===== config.mk =====
export PLATFORM = asap7
export DESIGN_NAME = dac_output_formatter
export DESIGN_NICKNAME = d
export VERILOG_FILES = /design/src/rtl/drfm_dac_pkg.sv /design/src/rtl/sample_fifo.sv /design/src/rtl/dac_output_formatter.sv
export SDC_FILE = /design/constraint.sdc
export NUM_CORES = 1
export LEC_CHECK = 0
export BUFFER_PORTS_ARGS = -buffer_cell BUFx2_ASAP7_75t_R
export CAP_MARGIN = 0
export CORE_UTILIZATION = 30
export CORNER = BC
export DETAILED_ROUTE_END_ITERATION = 6
export HOLD_SLACK_MARGIN = 8.0
export PLACE_DENSITY = 0.48
export RECOVER_POWER = 50
export SYNTH_ARGS = -nofsm -noshare
export SYNTH_HDL_FRONTEND = slang
export SYNTH_SLANG_ARGS = --single-unit
export TNS_END_PERCENT = 1

===== constraint.sdc =====
# times in ps, capacitances in fF
create_clock -name M100CLK -period 840 [get_ports M100CLK]
set_clock_uncertainty 5 [all_clocks]
set_input_delay 0 -clock M100CLK [delete_from_list [all_inputs] [get_ports M100CLK]]
set_output_delay 0 -clock M100CLK [all_outputs]
set_load 10 [all_outputs]

===== src/rtl/drfm_dac_pkg.sv =====
// rtl/drfm_dac_pkg.sv - shared constants, limits and state type for the DAC output formatter
package drfm_dac_pkg;

    localparam int IN_W_DEF       = 33;
    localparam int DAC_W_DEF      = 14;
    localparam int SHIFT_W_DEF    = 5;
    localparam int FIFO_DEPTH_DEF = 8;
    localparam int CNT_W_DEF      = 16;

    // Offset-binary mid-scale and the signed clamp limits for the DAC word
    localparam logic [DAC_W_DEF-1:0]        DAC_MID   = 14'h2000;
    localparam logic signed [DAC_W_DEF-1:0] DAC_MAX_S = 14'sh1FFF;
    localparam logic signed [DAC_W_DEF-1:0] DAC_MIN_S = 14'sh2000;

    typedef enum logic [1:0] {
        IDLE  = 2'd0,
        PRIME = 2'd1,
        RUN   = 2'd2
    } state_t;

endpackage


===== src/rtl/sample_fifo.sv =====
// rtl/sample_fifo.sv - first-word-fall-through FIFO with flush and extra-bit pointers
module sample_fifo
    import drfm_dac_pkg::*;
#(
    parameter int W     = DAC_W_DEF,
    parameter int DEPTH = FIFO_DEPTH_DEF,
    parameter int AW    = $clog2(DEPTH)
) (
    input  logic          clk,
    input  logic          resetn,
    input  logic          flush,
    input  logic          push,
    input  logic [W-1:0]  wdata,
    input  logic          pop,
    output logic [W-1:0]  rdata,
    output logic [AW:0]   count,
    output logic          full,
    output logic          empty
);

    logic [W-1:0] mem [DEPTH];
    logic [AW:0]  wr_ptr;
    logic [AW:0]  rd_ptr;
    logic         do_push;
    logic         do_pop;

    // A push on full only lands when a pop frees the head slot in the same cycle
    always_comb begin
        do_pop  = pop && !empty;
        do_push = push && (!full || do_pop);
    end

    // Pointer update; flush empties the FIFO without touching storage
    always_ff @(posedge clk) begin
        if (!resetn || flush) begin
            wr_ptr <= '0;
            rd_ptr <= '0;
        end else begin
            if (do_push) wr_ptr <= wr_ptr + (AW+1)'(1);
            if (do_pop)  rd_ptr <= rd_ptr + (AW+1)'(1);
        end
    end

    // Storage write; no reset needed since pointers gate visibility
    always_ff @(posedge clk) begin
        if (do_push && !flush) mem[wr_ptr[AW-1:0]] <= wdata;
    end

    // Head is always presented; full/empty distinguished by the extra pointer bit
    always_comb begin
        rdata = mem[rd_ptr[AW-1:0]];
        count = wr_ptr - rd_ptr;
        empty = (wr_ptr == rd_ptr);
        full  = (wr_ptr[AW] != rd_ptr[AW]) && (wr_ptr[AW-1:0] == rd_ptr[AW-1:0]);
    end

endmodule


===== src/rtl/dac_output_formatter.sv =====
// rtl/dac_output_formatter.sv - gain/round, saturate, offset-binary convert and buffer samples for the DAC
module dac_output_formatter
    import drfm_dac_pkg::*;
#(
    parameter int IN_W       = IN_W_DEF,
    parameter int DAC_W      = DAC_W_DEF,
    parameter int SHIFT_W    = SHIFT_W_DEF,
    parameter int FIFO_DEPTH = FIFO_DEPTH_DEF,
    parameter int CNT_W      = CNT_W_DEF
) (
    input  logic               M100CLK,
    input  logic               reset,
    input  logic               enable,
    input  logic [IN_W-1:0]    sum,
    input  logic               in_valid,
    input  logic [SHIFT_W-1:0] shift,
    input  logic               dac_rd,
    output logic [DAC_W-1:0]   dac_data,
    output logic               dac_valid,
    output logic               fifo_full,
    output logic [CNT_W-1:0]   sat_count,
    output logic               ovf_flag,
    output logic               udf_flag
);

    localparam int AW = $clog2(FIFO_DEPTH);

    state_t state;
    state_t state_next;

    logic                   accept;
    logic signed [IN_W:0]   sum_ext;
    logic signed [IN_W:0]   rnd;
    logic signed [IN_W:0]   rounded;
    logic signed [IN_W:0]   shifted;

    logic                   s1_valid;
    logic signed [IN_W:0]   s1_data;

    logic [IN_W-DAC_W+1:0]  hi_bits;
    logic                   clip;
    logic [DAC_W-1:0]       clamped;
    logic [DAC_W-1:0]       offset_word;

    logic                   push;
    logic                   pop;
    logic                   flush;
    logic [DAC_W-1:0]       head;
    logic [AW:0]            fifo_count;
    logic                   fifo_empty;
    logic [DAC_W-1:0]       last_data;

    // Stage 1 datapath: one guard bit so adding the half-LSB can never wrap
    always_comb begin
        accept  = in_valid && enable && (state != IDLE);
        sum_ext = {sum[IN_W-1], sum};
        rnd     = '0;
        if (shift != '0) rnd = (IN_W+1)'(1) << (shift - SHIFT_W'(1));
        rounded = sum_ext + rnd;
        shifted = rounded >>> shift;
    end

    // Stage 1 register; anything in flight is dropped when the block is disabled
    always_ff @(posedge M100CLK) begin
        if (!reset) begin
            s1_valid <= 1'b0;
            s1_data  <= '0;
        end else begin
            s1_valid <= accept;
            if (accept) s1_data <= shifted;
        end
    end

    // Stage 2 datapath: in range only when all bits above the DAC sign bit match it
    always_comb begin
        hi_bits     = s1_data[IN_W:DAC_W-1];
        clip        = !((&hi_bits) || !(|hi_bits));
        clamped     = s1_data[DAC_W-1:0];
        if (clip) clamped = s1_data[IN_W] ? DAC_W'(DAC_MIN_S) : DAC_W'(DAC_MAX_S);
        offset_word = {~clamped[DAC_W-1], clamped[DAC_W-2:0]};
        push        = s1_valid && enable && (state != IDLE);
        flush       = (state == IDLE);
        dac_valid   = (state == RUN) && !fifo_empty;
        pop         = dac_rd && dac_valid;
        dac_data    = dac_valid ? head : last_data;
    end

    sample_fifo #(
        .W     (DAC_W),
        .DEPTH (FIFO_DEPTH),
        .AW    (AW)
    ) u_fifo (
        .clk    (M100CLK),
        .resetn (reset),
        .flush  (flush),
        .push   (push),
        .wdata  (offset_word),
        .pop    (pop),
        .rdata  (head),
        .count  (fifo_count),
        .full   (fifo_full),
        .empty  (fifo_empty)
    );

    // Sticky flags, saturating clip counter and the held output word
    always_ff @(posedge M100CLK) begin
        if (!reset) begin
            sat_count <= '0;
            ovf_flag  <= 1'b0;
            udf_flag  <= 1'b0;
            last_data <= DAC_W'(DAC_MID);
        end else begin
            if (push && clip && (sat_count != '1)) sat_count <= sat_count + CNT_W'(1);
            if (push && fifo_full && !pop) ovf_flag <= 1'b1;
            if (dac_rd && (state == RUN) && fifo_empty) udf_flag <= 1'b1;
            if (pop) last_data <= head;
        end
    end

    // State register
    always_ff @(posedge M100CLK) begin
        if (!reset) state <= IDLE;
        else        state <= state_next;
    end

    // Next state: prime until half full, then run; disable always returns to idle
    always_comb begin
        state_next = state;
        case (state)
            IDLE:    if (enable) state_next = PRIME;
            PRIME:   if (fifo_count >= (AW+1)'(FIFO_DEPTH/2)) state_next = RUN;
            RUN:     state_next = RUN;
            default: state_next = IDLE;
        endcase
        if (!enable) state_next = IDLE;
    end

endmodule


==> results of run 1 <==
cells in the mapped netlist, types with 22 or more instances:
master / count / area share
AO31x2: 22 / 0.021
XNOR2x2: 41 / 0.026
OR4x1: 52 / 0.021
OR2x2: 49 / 0.017
NOR2x1: 52 / 0.018
BUFx2: 145 / 0.042
OR3x1: 122 / 0.043
INVx1: 131 / 0.023
DFFHQNx1: 191 / 0.22
AND4x1: 42 / 0.017
AOI21x1: 31 / 0.014
OA21x2: 187 / 0.076
AO32x1: 25 / 0.012
AO21x1: 133 / 0.047
AND3x1: 119 / 0.042
OA211x2: 110 / 0.051
AO211x2: 23 / 0.021
NAND2x1: 271 / 0.095
OAI21x1: 63 / 0.029
AND2x2: 87 / 0.030
AOI211x1: 25 / 0.018
logic make-up after synthesis:
| family | after synthesis | synth area share |
|---|---|---|
| compound gates | 703 | 0.346 |
| xor+xnor | 52 | 0.0336 |
| fa+ha+maj | 3 | 0.00216 |
| buf+inv | 297 | 0.0742 |
| flops | 191 | 0.223 |
| simple gates | 861 | 0.321 |
flip-flops by register name, summed over array words and instances, names as in the netlist, named ones only:
signal and flops:
last_data 14, ovf_flag 1, s1_data 33, s1_valid 1, sat_count 16, state 2, u_fifo.mem 112, u_fifo.rd_ptr 4
u_fifo.wr_ptr 4, udf_flag 1
cell type report:
| type | count | area share |
|---|---|---|
| clock buffers | 21 | 0.0236 |
| inverters | 135 | 0.0230 |
| clock inverters | 11 | 0.00670 |
| well taps | 266 | 0.0297 |
| multi-input cells | 1619 | 0.672 |
| repair buffers | 109 | 0.0312 |
| flip-flops and latches | 191 | 0.213 |
worst paths after layout:
| check | from | slack, ps | to |
|---|---|---|---|
| worst max register to register | u_fifo.rd_ptr[0] | 455 | u_fifo.rd_ptr[3] |
| worst min register to register | u_fifo.mem[6][13] | 40 | u_fifo.mem[6][13] |
| worst max-delay path | shift[1] | 349 | s1_data[24] |
| worst min-delay path | reset | 4 | s1_data[9] |
metal layers:
layer / vias up / part of all wire / GRT usage
M1: 7557 / - / -
M2: 11500 / 0.43 / 0.232
M3: 1341 / 0.45 / 0.169
M4: 82 / 0.099 / 0.0237
M5: 0 / 0.017 / 0.0157
M6: 0 / 0 / 0
M7: - / 0 / 0
tightest hold or removal path, delay by kind of cell:
kind | cells | cell delay [ps]
and+or+nand+nor | 1 | 24
buffers and inverters | 2 | 45
where the power goes:
part	switching, mW	leakage, nW	internal, mW
clock	0.162	7.31	0.223
sequential	0.00451	26.9	0.350
combinational	0.139	145	0.0894
stage by stage:
stage          hold WS, ps  worst slack [ps]
6_report              3.79               349
5_1_grt               9.74               337
4_1_cts               8.06               361
3_5_place_dp          13.6               294
3_3_place_gp          13.9               297
2_1_floorplan        -4.87               353
==> reports/metrics.cfg, run 1 <==
[setup_path]
worstSetupStartpointType = primary input
path_class = in2reg
slowest_delay_ps = 72
path_cells = BUFx2 -> INVx2 -> OR4x1 -> NAND3x1 -> OR4x1 -> AND3x1 -> AOI211x1 -> OA21x2 -> OR3x1 -> NAND2x1 -> OA222x2 -> AND4x1 -> OA211x2
cp.required_ps = 880
cp_top_family = simple AND/OR/NAND/NOR gates
reg2reg_depth = 11
endpoint_kind = register
cp_slowest_cell = INVx2
cp.depth = 13
path_common_cell = OR4x1
path_max_fanout = 47
path_buf_inv = 2
cp_data_arrival_time_ps = 532

[die]
top_level_ports = 77
die_x_microns = 30.9
rows = 106
initial_core_util = 0.303
core_sq_um = 824
dieArea_sq_um = 952
die_h_microns = 30.9

[timing]
fin_tns_setup_ps = 0
rsz0062_at_grt = no
fmax_mhz = 2030
drv_slew = 0
finalSetupViolations = 0
slew_headroom = 0.316
tightest_slew_ps = 219
min_period_over_period = 0.585
min_period_ps = 491
report.final.hold_viol_count = 0

[hold_path]
hold_path.class = in2reg
holdPathStages = 3

[clock_network]
cts.sinks = 191
tritoncts = done
cts_resized = 0
cts_hold_buf = 19
clockBufferDepth = 2
clk_latency_ps = 68
cts_setup_buffers = 0
clkTransAtPathRegs_ps = 12
cts_buffers = 17
cts-root-buf = BUFx8
h-tree-depth = 4

[finish]
areaGrowthSynthToFinish_pct = 4.52
fin_area_sq_um = 261
antenna_cells = 0
instances_no_fill = 2352
final_util = 0.317
fillers = 3917
layout.cells.most_common = NAND2x1
regArea_sq_um = 55.7
layout-drive-gt1-share = 0.344
nNetsFinal = 2118
final_cell_mix = NAND2x1, DFFHQNx1, OA21x2
multi_input_area_sq_um = 176

[place]
io_buffers = 76
dp_cells = 2301
hpwl_microns = 5410
dpl_cell_area_sq_um = 252
gp_congestion = 0.636

[power]
powerDensity_mw_per_mm2 = 3710
p_leak_nw = 179
peakVddDrop_mv = 1.97
p_total_mw = 0.969

[route]
wl_microns = 7420
drt_iter0_markers = 437
wl_m3_microns = 3360
vias = 20500
ant_nets = 0
drt-pass1-iter-count = 6
wl_per_cell_microns = 3.16
wl_m2_microns = 3200
avgViaCountPerCell = 8.72
drc_errors = 0
wl_m4_microns = 732

[global_routing]
grt_pass1_wl_microns = 10700
grt_max_degree = 62
grt-ovfl-total = 0
grt_pass1_vias = 17400
grt_use_total = 0.0904

[yosys]
syn_area_sq_um = 250
async_flop_share = 0
synth_warnings = 1
synth.net_count = 2152
synth-seq-cells = 191
netlist_instances = 2107
avgSynthCellArea_sq_um = 0.119
synth_seq_area_share = 0.223
synth_flop_cell = DFFHQNx1
ys_types = 52

[flow_run]
drv_cap = 0

[status]
outcome = finished, final reports clean

No activity file was read; power rests on OpenSTA's default activity.
==> run 2, diff against run 1 <==
Settings changed: ABC_AREA from default to 1, PLACE_DENSITY 0.48 to 0.5.
Clock period 840 ps to 400 ps, I/O delays scaled along.
==> run 2 against run 1 <==
  * Sequential power is 110% higher
  * Final cell count is 3.5% lower
  * Area after synthesis is 10% lower
  * Utilization is 1.4 points higher
  * Sequential share of layout area is 1.5 points higher
  * Clock power is 130% higher
  * Largest cell class unchanged
  * Die area is 9.7% lower
  * Worst hold slack better by 8.0 ps
  * Combinational power is 110% higher
  * Worst setup slack worse by 320 ps
  * Total power is 120% higher
==> reports/metrics.cfg, run 2 <==
[global_routing]
busiest_layer = M2
use_m3 = 0.158
grt_use_total = 0.0806
grt_pass1_vias = 15100
grt_pass1_wl_microns = 8680
m2_usage = 0.201
grt-ovfl-total = 0
grtUsagem4 = 0.0182
grt_max_degree = 57

[clock_network]
tritoncts = done
cts_buffers = 17
cts_setup_buffers = 0
clkTransAtPathRegs_ps = 13
clockBufferDepth = 2
clk_latency_ps = 67
cts-root-buf = BUFx8
h-tree-depth = 4
cts.sinks = 191

[yosys]
synth_common_cells = AO21x1, NOR2x1, AOI21x1
syn_area_sq_um = 224
netlist_instances = 1934
synthMostInstantiatedCell = AO21x1
avgSynthCellArea_sq_um = 0.116
synth_area_leaders = DFFHQNx1, AO21x1, AOI21x1, NOR2x1, OAI21x1
synth_area_leader_cell = DFFHQNx1
synth_seq_area_share = 0.249
ys_types = 47
synth_flop_cell = DFFHQNx1
synth_top_area_frac = 0.249
async_flop_share = 0
synth.net_count = 1979
synth-seq-cells = 191
synth_warnings = 1

[setup_path]
path_max_fanout = 9
path_class = in2reg
cp_slowest_cell = NOR2x1
worstSetupStartpointType = primary input
endpoint_kind = register
rrSetupSlack_ps = 72
slowest_delay_ps = 37
cp_data_arrival_time_ps = 411
cp.required_ps = 443
path_cells = BUFx2 -> BUFx2 -> NOR2x1 -> BUFx3 -> NAND3x1 -> XOR2x2 -> NAND2x1 -> NOR2x1 -> INVx1 -> NOR3x1 -> NAND2x1 -> AOI21x1 -> OAI21x1 -> NAND2x2 -> AOI21x1 -> NOR3x1 -> OAI21x1 -> AND3x1 -> OAI21x1 -> AOI21x1

[route]
wl_m3_microns = 2760
vias = 16800
avgViaCountPerCell = 7.39
drc_errors = 0
ant_nets = 0
wl_microns = 5780
wl_per_cell_microns = 2.55
wl_m4_microns = 371
wl_m2_microns = 2540
drt-pass1-iter-count = 4
drt_iter0_markers = 191

[die]
core_sq_um = 736
initial_core_util = 0.304
rows = 100
die_h_microns = 29.3
top_level_ports = 77
dieArea_sq_um = 860
die_x_microns = 29.3

[finish]
layout-drive-gt1-share = 0.217
antenna_cells = 0
fin_area_sq_um = 244
layout.cells.most_common = AO21x1
nNetsFinal = 2050
largest_register_ffs = 112
final_cell_mix = AO21x1, NOR2x1, AOI21x1
areaGrowthSynthToFinish_pct = 8.82

[power]
peakVddDrop_mv = 7.02
p_int_mw = 1.45
power.share.sequential = 0.358
powerDensity_mw_per_mm2 = 8630
sw_frac_of_total = 0.313
pwr-share-comb = 0.228
p_switching_mw = 0.658
p_clk_frac = 0.414
p_leak_nw = 157

[timing]
holdWs_ps = 11.8
rsz0062_at_grt = no
slew_headroom = 0.500
tightest_slew_ps = 160
report.final.hold_viol_count = 0
finalSetupViolations = 0
min_period_ps = 368
fmax_mhz = 2710
drv_slew = 0
min_period_over_period = 0.921

[place]
gp_congestion = 0.582
dpl_cell_area_sq_um = 232
io_buffers = 76
hpwl_microns = 4480

[flow_run]
drv_cap = 0

[status]
outcome = finished, final reports clean

[hold_path]
hold_path.class = in2reg

-- run 2: worst paths after layout --
kind                startpoint      endpoint  depth (start not counted)
setup reg to reg  sat_count[1]  sat_count[7]                         12
hold / removal          enable      state[0]                          7
setup / recovery      shift[2]    s1_data[5]                         20
hold reg to reg   sat_count[8]  sat_count[8]                          1
-- run 2: per-layer routing --
layer | share of wire | vias up
M7 | 0 | -
M5 | 0.017 | 0
M3 | 0.48 | 704
M6 | 0 | 0
M2 | 0.44 | 9363
M1 | - | 6620
M4 | 0.064 | 83
-- run 2: critical path: cells and delay by family --
| family | cells | cell delay, ps |
|---|---|---|
| compound gates | 6 | 89 |
| xor+xnor | 1 | 32 |
| buf+inv | 4 | 85 |
| simple gates | 9 | 194 |
-- run 2: layout make-up --
| cell class | count | area [sq um] |
|---|---|---|
| multi-input cells | 1436 | 150 |
| clock inverters | 10 | 2.26 |
| inverters | 205 | 9.33 |
| fillers | 3542 | 493 |
| well taps | 251 | 7.32 |
| clock buffers | 22 | 6.93 |
| repair buffers | 154 | 12.0 |
| flip-flops and latches | 191 | 55.7 |
-- run 2: cell families after synthesis --
| group | count (synthesis) | share of synthesized area |
|---|---|---|
| AOI/OAI and AO/OA | 775 | 0.359 |
| buffers and inverters | 307 | 0.0803 |
| adders and majority gates | 7 | 0.00475 |
| and+or+nand+nor | 609 | 0.275 |
| xor gates and xnor gates | 45 | 0.0322 |
| DFF | 191 | 0.249 |
-- run 2: stage by stage --
stage          TNS [ps]  power, mW  std cells  worst slack (ps)  utilization
2_1_floorplan         0       1.17       1934              65.4            -
3_3_place_gp      -69.6       1.25       2197             -10.5        0.315
3_5_place_dp      -45.2       1.25       2197             -7.58        0.315
4_1_cts               0       2.11       2269              53.0        0.331
5_1_grt               0       2.16       2269              21.4        0.331
6_report              0       2.10       2269              31.6        0.331
-- run 2: what timing repair did --
action                    in CTS  in global routing
hold endpoints to repair      74                  0
hold buffers                  40                  0
gates resized for setup        0                  0
-- run 2: power by group through the flow --
stage          registers (mW)  clock network (mW)  logic [mW]
2_1_floorplan           0.775                   0       0.399
3_3_place_gp            0.777                   0       0.469
5_1_grt                 0.753               0.908       0.500
4_1_cts                 0.753               0.880       0.478
3_5_place_dp            0.777                   0       0.469
6_report                0.753               0.872       0.479
==> run 3, diff against run 2 <==
Settings changed: CORE_UTILIZATION 30 to 57, PLACE_DENSITY 0.5 to 0.81.
==> run 3 against run 2 <==
  * Critical endpoint is now s1_data[2]
  * Sequential cell count unchanged
  * Non-clock buffer count down 13
  * Highest routed layer unchanged
  * Combinational power down 3%
  * Die area down 45%
  * Utilization up 28 points
  * Global-route usage up 4.2 points
  * Register-to-register slack better by 6 ps
  * Maximum frequency up 2.5%
  * Final area down 2.9%
  * Clock power down 23%
  * Wire length down 17%
  * Final cell count down 5.2%
==> reports/metrics.cfg, run 3 (synthesis gave the netlist of run 2 again) <==
[timing]
holdWs_ps = 9.35
finalSetupViolations = 0
rsz0062_at_grt = no
slew_headroom = 0.469
setup_ws_ps = 40.4
report.final.hold_viol_count = 0
fin_tns_setup_ps = 0
drv_slew = 0
fmax_mhz = 2780
min_period_over_period = 0.899
min_period_ps = 360
tightest_slew_ps = 170

[place]
dpl_worst_slack_ps = 6.52
gp_congestion = 0.631
hpwl_microns = 3760
io_buffers = 76
dpl_cell_area_sq_um = 228
dp_cells = 2086

[global_routing]
grt_use_total = 0.122
grt_pass1_wl_microns = 7670
grt_pass1_vias = 15300
grt-ovfl-total = 0
grt_max_degree = 57

[clock_network]
cts.sinks = 191
clkTransAtPathRegs_ps = 14
clk_latency_ps = 65
cts_buffers = 17
h-tree-depth = 4
tritoncts = done
cts-root-buf = BUFx4
clockBufferDepth = 2
cts_resized = 0

[route]
vias = 16700
drt_iter0_markers = 313
drc_errors = 0
avgViaCountPerCell = 7.75
wl_microns = 4810
ant_nets = 0
drt-pass1-iter-count = 4
wl_per_cell_microns = 2.24

[finish]
antenna_cells = 0
fin_area_sq_um = 237
instances_no_fill = 2151
final_util = 0.608
areaGrowthSynthToFinish_pct = 5.65
multi_input_area_sq_um = 150
layout.cells.most_common = AO21x1
final_cell_mix = AO21x1, NOR2x1, AOI21x1
regArea_sq_um = 55.7
nNetsFinal = 2037
fillers = 1968
largest_register_ffs = 112
layout-drive-gt1-share = 0.212

[setup_path]
path_class = in2reg
cp_data_arrival_time_ps = 404
endpoint_kind = register
rrSetupSlack_ps = 78
reg2reg_to = sat_count[7]
worstReg2RegStart = sat_count[1]
cp.required_ps = 444
worstSetupStartpointType = primary input
path_max_fanout = 8
reg2reg_depth = 12

[hold_path]
hold_start = sum[32]
holdPathStages = 7
holdPathEnd = s1_data[32]
hold_path.class = in2reg

[die]
top_level_ports = 77
die_x_microns = 21.8
dieArea_sq_um = 476
die_h_microns = 21.8
core_sq_um = 390
rows = 73
initial_core_util = 0.575

[power]
peakVddDrop_mv = 4.80
powerDensity_mw_per_mm2 = 7970
p_leak_nw = 154
p_total_mw = 1.89

[status]
outcome = finished, final reports clean

[flow_run]
drv_cap = 0

[run 3: changes by cell type in the layout (fill, tap and decap cells not counted), moves of 2 or more]
cell	previous run	this run
INVx5	1	3
BUFx6f	4	6
BUFx10	0	16
CKINVDCx5p33	2	0
INVx3	4	6
CKINVDCx6p67	2	0
BUFx16f	16	0
BUFx2	121	113
BUFx3	30	23
[run 3: worst max-delay path by stage]
| stage | startpoint | endpoint | slack [ps] | cells after the start |
|---|---|---|---|---|
| 2_1_floorplan | shift[3] | s1_data[15] | 65 | 22 |
| 3_3_place_gp | shift[1] | s1_data[0] | 9 | 20 |
| 3_5_place_dp | shift[1] | s1_data[29] | 7 | 19 |
| 4_1_cts | shift[2] | s1_data[2] | 62 | 22 |
| 5_1_grt | shift[2] | s1_data[2] | 30 | 22 |
| 6_report | shift[2] | s1_data[2] | 40 | 22 |
[run 3: layer usage]
| metal | wire length (microns) | vias up | global-route usage |
|---|---|---|---|
| M4 | 439 | 96 | 0.0215 |
| M3 | 2560 | 907 | 0.268 |
| M7 | 0 | - | 0 |
| M1 | - | 6595 | - |
| M6 | 0 | 0 | 0 |
| M2 | 1720 | 9074 | 0.277 |
| M5 | 92 | 0 | 0.0209 |
[run 3: area by class of cell]
class                           count  area share
Inverter                          205      0.0394
Tap cell                          146      0.0180
Clock buffer                       24      0.0225
Multi-Input combinational cell   1436       0.635
Sequential cell                   191       0.235
Clock inverter                      8     0.00302
Timing Repair Buffer              141      0.0467
[run 3: power breakdown]
part           internal, mW  leakage [nW]  total (mW)  switching, mW
registers             0.742          26.9       0.752         0.0104
logic                 0.171           122       0.466          0.294
clock network         0.391          5.70       0.668          0.277
total                  1.30           154        1.89          0.582
[run 3: timing repair]
item	CTS	global route
setup buffers	0	0
endpoints found under the setup margin	0	0
hold buffers	33	0
hold endpoints to repair	66	0
[run 3: worst max-delay path: stages]
cell and delay (ps):
BUFx2 10, BUFx2 29, NOR2x1 34, NAND2x1 24, NOR2x1 18, OAI21x1 22
FAx1 27, AOI21x1 13, OAI21x1 17, INVx1 23, OAI21x1 13, NAND2x1 21
AOI21x1 16, OAI21x1 17, AOI21x1 16, NOR3x1 18, NOR2x1 12, NOR2x1 14
OAI21x1 10, NAND2x1 21, OAI21x1 10, AOI21x1 10
